File: config.mk
export PLATFORM = ihp-sg13g2
export DESIGN_NAME = pb_serial_frontend
export DESIGN_NICKNAME = d
export VERILOG_FILES = /design/src/rtl/pb_serial_frontend.sv
export SDC_FILE = /design/constraint.sdc
export NUM_CORES = 1
export LEC_CHECK = 0
export BUFFER_PORTS_ARGS = -buffer_cell sg13g2_buf_1
export CORE_MARGIN = 20
export CORE_UTILIZATION = 40
export CTS_CLUSTER_SIZE = 4
export DETAILED_ROUTE_END_ITERATION = 10
export GPL_ROUTABILITY_DRIVEN = 0
export GPL_TIMING_DRIVEN = 0
export HOLD_SLACK_MARGIN = 0.03
export SYNTH_ARGS = -nofsm -noshare
export SYNTH_HDL_FRONTEND = slang
export SYNTH_SLANG_ARGS = --single-unit
File: constraint.sdc
create_clock -name clk -period 1.1 [get_ports clk]
set_input_delay 0.11 -clock clk [delete_from_list [all_inputs] [get_ports clk]]
set_output_delay 0.11 -clock clk [all_outputs]
set_load 0.05 [all_outputs]
File: src/rtl/pb_serial_frontend.sv
// rtl/pb_serial_frontend.sv - synchronise, debounce and strobe the push-button bit clock with its data bit
module pb_serial_frontend #(
  parameter int DB_CYCLES = 2,
  parameter int CNT_W     = $clog2(DB_CYCLES + 1)
) (
  input  logic       clk,
  input  logic       rst,
  input  logic       clkpb,
  input  logic       serin,
  output logic       strobe,
  output logic       serout,
  output logic       pb_db,
  output logic [7:0] press_cnt
);

  typedef enum logic [1:0] {IDLE, PRESS_WAIT, PRESSED, RELEASE_WAIT} state_t;

  localparam logic [CNT_W-1:0] CNT_ONE  = CNT_W'(1);
  localparam logic [CNT_W-1:0] CNT_LAST = CNT_W'(DB_CYCLES - 1);

  logic             pb_m, pb_s;
  logic             ser_m, ser_s;
  state_t           st;
  logic [CNT_W-1:0] cnt;

  // Serial line idles high, so its synchroniser resets to 1.
  always_ff @(posedge clk) begin
    if (rst) begin
      pb_m  <= 1'b0;
      pb_s  <= 1'b0;
      ser_m <= 1'b1;
      ser_s <= 1'b1;
    end else begin
      pb_m  <= clkpb;
      pb_s  <= pb_m;
      ser_m <= serin;
      ser_s <= ser_m;
    end
  end

  always_ff @(posedge clk) begin
    if (rst) begin
      st        <= IDLE;
      cnt       <= '0;
      strobe    <= 1'b0;
      serout    <= 1'b1;
      pb_db     <= 1'b0;
      press_cnt <= 8'd0;
    end else begin
      strobe <= 1'b0;
      case (st)
        IDLE: begin
          if (pb_s) begin
            cnt <= CNT_ONE;
            if (DB_CYCLES == 1) begin
              st        <= PRESSED;
              pb_db     <= 1'b1;
              strobe    <= 1'b1;
              serout    <= ser_s;
              press_cnt <= press_cnt + 8'd1;
            end else begin
              st <= PRESS_WAIT;
            end
          end else begin
            cnt <= '0;
          end
        end
        PRESS_WAIT: begin
          if (!pb_s) begin
            st  <= IDLE;
            cnt <= '0;
          end else if (cnt == CNT_LAST) begin
            st        <= PRESSED;
            cnt       <= '0;
            pb_db     <= 1'b1;
            strobe    <= 1'b1;
            serout    <= ser_s;
            press_cnt <= press_cnt + 8'd1;
          end else begin
            cnt <= cnt + CNT_ONE;
          end
        end
        PRESSED: begin
          if (!pb_s) begin
            cnt <= CNT_ONE;
            if (DB_CYCLES == 1) begin
              st    <= IDLE;
              pb_db <= 1'b0;
            end else begin
              st <= RELEASE_WAIT;
            end
          end
        end
        RELEASE_WAIT: begin
          // A short low run is release bounce: go back without a second strobe.
          if (pb_s) begin
            st  <= PRESSED;
            cnt <= '0;
          end else if (cnt == CNT_LAST) begin
            st    <= IDLE;
            cnt   <= '0;
            pb_db <= 1'b0;
          end else begin
            cnt <= cnt + CNT_ONE;
          end
        end
        default: begin
          st    <= IDLE;
          cnt   <= '0;
          pb_db <= 1'b0;
        end
      endcase
    end
  end

endmodule
==> flow_metrics.env <==
export IMPL_status="completed"
export IMPL_grt_max_degree=9
export IMPL_final_cell_mix="tiehi, dfrbpq_1, buf_1"
export IMPL_timing_rr_end="serout$_SDFFE_PP1P_"
export IMPL_htree_levels=2
export IMPL_skew_ns=0.00580
export IMPL_maxCapViolCount=0
export IMPL_fmax_mhz=981
export IMPL_holdWs_ns=0.0635
export IMPL_fin_crit_sh_pct=92.7
export IMPL_cts_resized_gates=0
export IMPL_path_class="register to register"
export IMPL_setup_viol=0
export IMPL_finalMaxSlewViolations=0
export IMPL_drive_above_1_share_pct=9.45
export IMPL_yosysWarnings=1
export IMPL_ys_seq_area_share_pct=58.8
export IMPL_clk_pin_slew_ns=0.06
export IMPL_holdPathEnd="pb_m$_SDFF_PP0_"
export IMPL_numCtsBuffers=5
export IMPL_setup_tns_final_ns=0
export IMPL_worstHoldStart="clkpb"
export IMPL_grt_pass1_wl_um=3840
export IMPL_drv_fanout=0
export IMPL_tightestPinTransition_ns=0.228
export IMPL_relSlewSlack_pct=90.9
export IMPL_tapCellCount=0
export IMPL_grt_remaining_overflow=0
export IMPL_peakVddDrop_mv=2.86
export IMPL_crit_path_max_fanout=8
export IMPL_syn_inst=86
export IMPL_drt_iter0_drc=44
export IMPL_period_needed_ns=1.02
export IMPL_clk_path_buf_depth=2
export IMPL_ant_nets=0
export IMPL_drc_errors=0
export IMPL_post_dp_hpwl_um=1840
export IMPL_die_h_um=103
export IMPL_antenna_cells=0
export IMPL_io_pins=15
export IMPL_grt_usage_pct=3.52
export IMPL_ctsHoldBuffers=0
export IMPL_p_leak_nw=105
export IMPL_vias=624
export IMPL_cts_root_buf="buf_2"
export IMPL_synth_avg_cell_area_sq_um=18.4
export IMPL_wl_per_cell_um=19.1
export IMPL_crit_required_ns=1.18
export IMPL_final_common_cell="tiehi"
export IMPL_worstHoldPathType="primary input to register"
export IMPL_core_area_sq_um=3540
export IMPL_end_kind="register"
export IMPL_die_area_sq_um=10600
export IMPL_powerDensity_nw_per_um2=639
export IMPL_reg2regPathDepth=5
export IMPL_areaGrowthSynthToFinish_pct=19.6
export IMPL_rrSetupSlack_ns=0.08
export IMPL_clock_sinks=19
export IMPL_worstSkewPairLatency_ns=0.19
export IMPL_cp_start_kind="register"
export IMPL_hold_viol=0
export IMPL_syn_area_sq_um=1580
export IMPL_dr_pass1_iters=4
export IMPL_wirelength_um=2430
export IMPL_post_cts_setup_buffer_count=0
export IMPL_die_x_um=103
export IMPL_antenna_found_initial=0
export IMPL_worstReg2RegStart="st[1]$_SDFFE_PP0P_"
export IMPL_start_util_pct=44.8
export IMPL_row_count=15
export IMPL_grt_pass1_vias=638
export IMPL_cts_tree="done"
export IMPL_fin_nets=132
export IMPL_cp_arrival_ns=1.10
export IMPL_vias_per_cell=4.91
export IMPL_synth_cell_types=21
export IMPL_ys_ff_latch=19
export IMPL_portBuffers=13
export IMPL_holdPathStages=2
-- how the worst max path moves through the flow --
stage | endpoint | depth (start not counted) | from | slack [ns]
finish | serout$_SDFFE_PP1P_ | 5 | st[1]$_SDFFE_PP0P_ | 0.08
detailed placement | press_cnt[4]$_SDFFE_PP0P_ | 6 | st[0]$_SDFFE_PP0P_ | 0.05
global placement | serout$_SDFFE_PP1P_ | 4 | st[1]$_SDFFE_PP0P_ | 0.13
floorplan | press_cnt[7]$_SDFFE_PP0P_ | 4 | press_cnt[0]$_SDFFE_PP0P_ | 0.10
global route | press_cnt[7]$_SDFFE_PP0P_ | 5 | st[1]$_SDFFE_PP0P_ | -0.002
CTS | serout$_SDFFE_PP1P_ | 5 | st[1]$_SDFFE_PP0P_ | 0.03
-- per-layer routing --
| layer | wire length [um] | vias to the layer above | track usage [%] |
|---|---|---|---|
| Metal1 | - | 361 | - |
| Metal2 | 1410 | 253 | 9.45 |
| Metal3 | 978 | 10 | 5.18 |
| Metal4 | 40 | 0 | 0 |
| Metal5 | 0 | - | 0 |
-- report_power, final --
group,switching (mW),internal [mW]
logic,0.0271,0.0109
clock network,0.143,0.0930
registers,0.00508,0.931
-- state kept, by name, indices dropped and copies added (netlist names) --
| name | flops |
|---|---|
| pb_s | 1 |
| serout | 1 |
| pb_m | 1 |
| st | 2 |
| ser_s | 1 |
| strobe | 1 |
| cnt | 2 |
| ser_m | 1 |
| pb_db | 1 |
| press_cnt | 8 |
-- cell usage after synthesis, drive strengths merged --
| cell type | number | area [sq um] |
|---|---|---|
| o21ai | 3 | 27.2 |
| tiehi | 1 | 7.26 |
| dfrbpq | 19 | 931 |
| a21oi | 3 | 27.2 |
| or2 | 3 | 27.2 |
| nor3 | 7 | 63.5 |
| nor2b | 2 | 18.1 |
| inv | 6 | 32.7 |
| nand2 | 4 | 29.0 |
| nand4 | 2 | 21.8 |
| nand2b | 2 | 23.6 |
| nor4 | 4 | 65.3 |
| mux2 | 1 | 18.1 |
| xnor2 | 9 | 131 |
| nor2 | 14 | 102 |
| buf | 3 | 29.0 |
| nand3 | 2 | 18.1 |
| nand3b | 1 | 12.7 |
-- stage by stage --
step                utilization, %  cell area [sq um]  instances  power (mW)  setup slack, ns
global route                  53.5               1890        127        1.25         -0.00214
global placement              51.1               1810        117       0.984            0.132
detailed placement            51.9               1840        121       0.987           0.0493
floorplan                        -               1710        104       0.975            0.100
finish                        53.5               1890        127        1.21           0.0808
CTS                           53.4               1890        127        1.22           0.0265
-- cell type report --
cell class | instances | area [sq um]
clock inverters | 1 | 5.44
flip-flops and latches | 19 | 933
plain buffers | 3 | 29.0
inverters | 6 | 32.7
multi-input cells | 57 | 584
tie cells | 19 | 138
fillers | 219 | 1640
clock buffers | 5 | 45.4
repair buffers | 17 | 127
-- worst max-delay path, cell delays in order, from the launching register on --
cell and delay, ns:
dfrbpq_1 0.24, nand2b_2 0.14, buf_2 0.13, nor2_1 0.12, mux2_1 0.18, or2_1 0.10
-- cell families (layout without fill, tap and decap cells) --
kind of cell / count (synthesis) / count (layout) / synth area share (%)
buf+inv: 9 / 32 / 3.89
other cells: 1 / 19 / 0.458
xor+xnor: 9 / 9 / 8.25
flops: 19 / 19 / 58.8
simple gates: 41 / 41 / 24.1
mux: 1 / 1 / 1.15
compound gates: 6 / 6 / 3.44
Power figures use the tool's default switching activity.
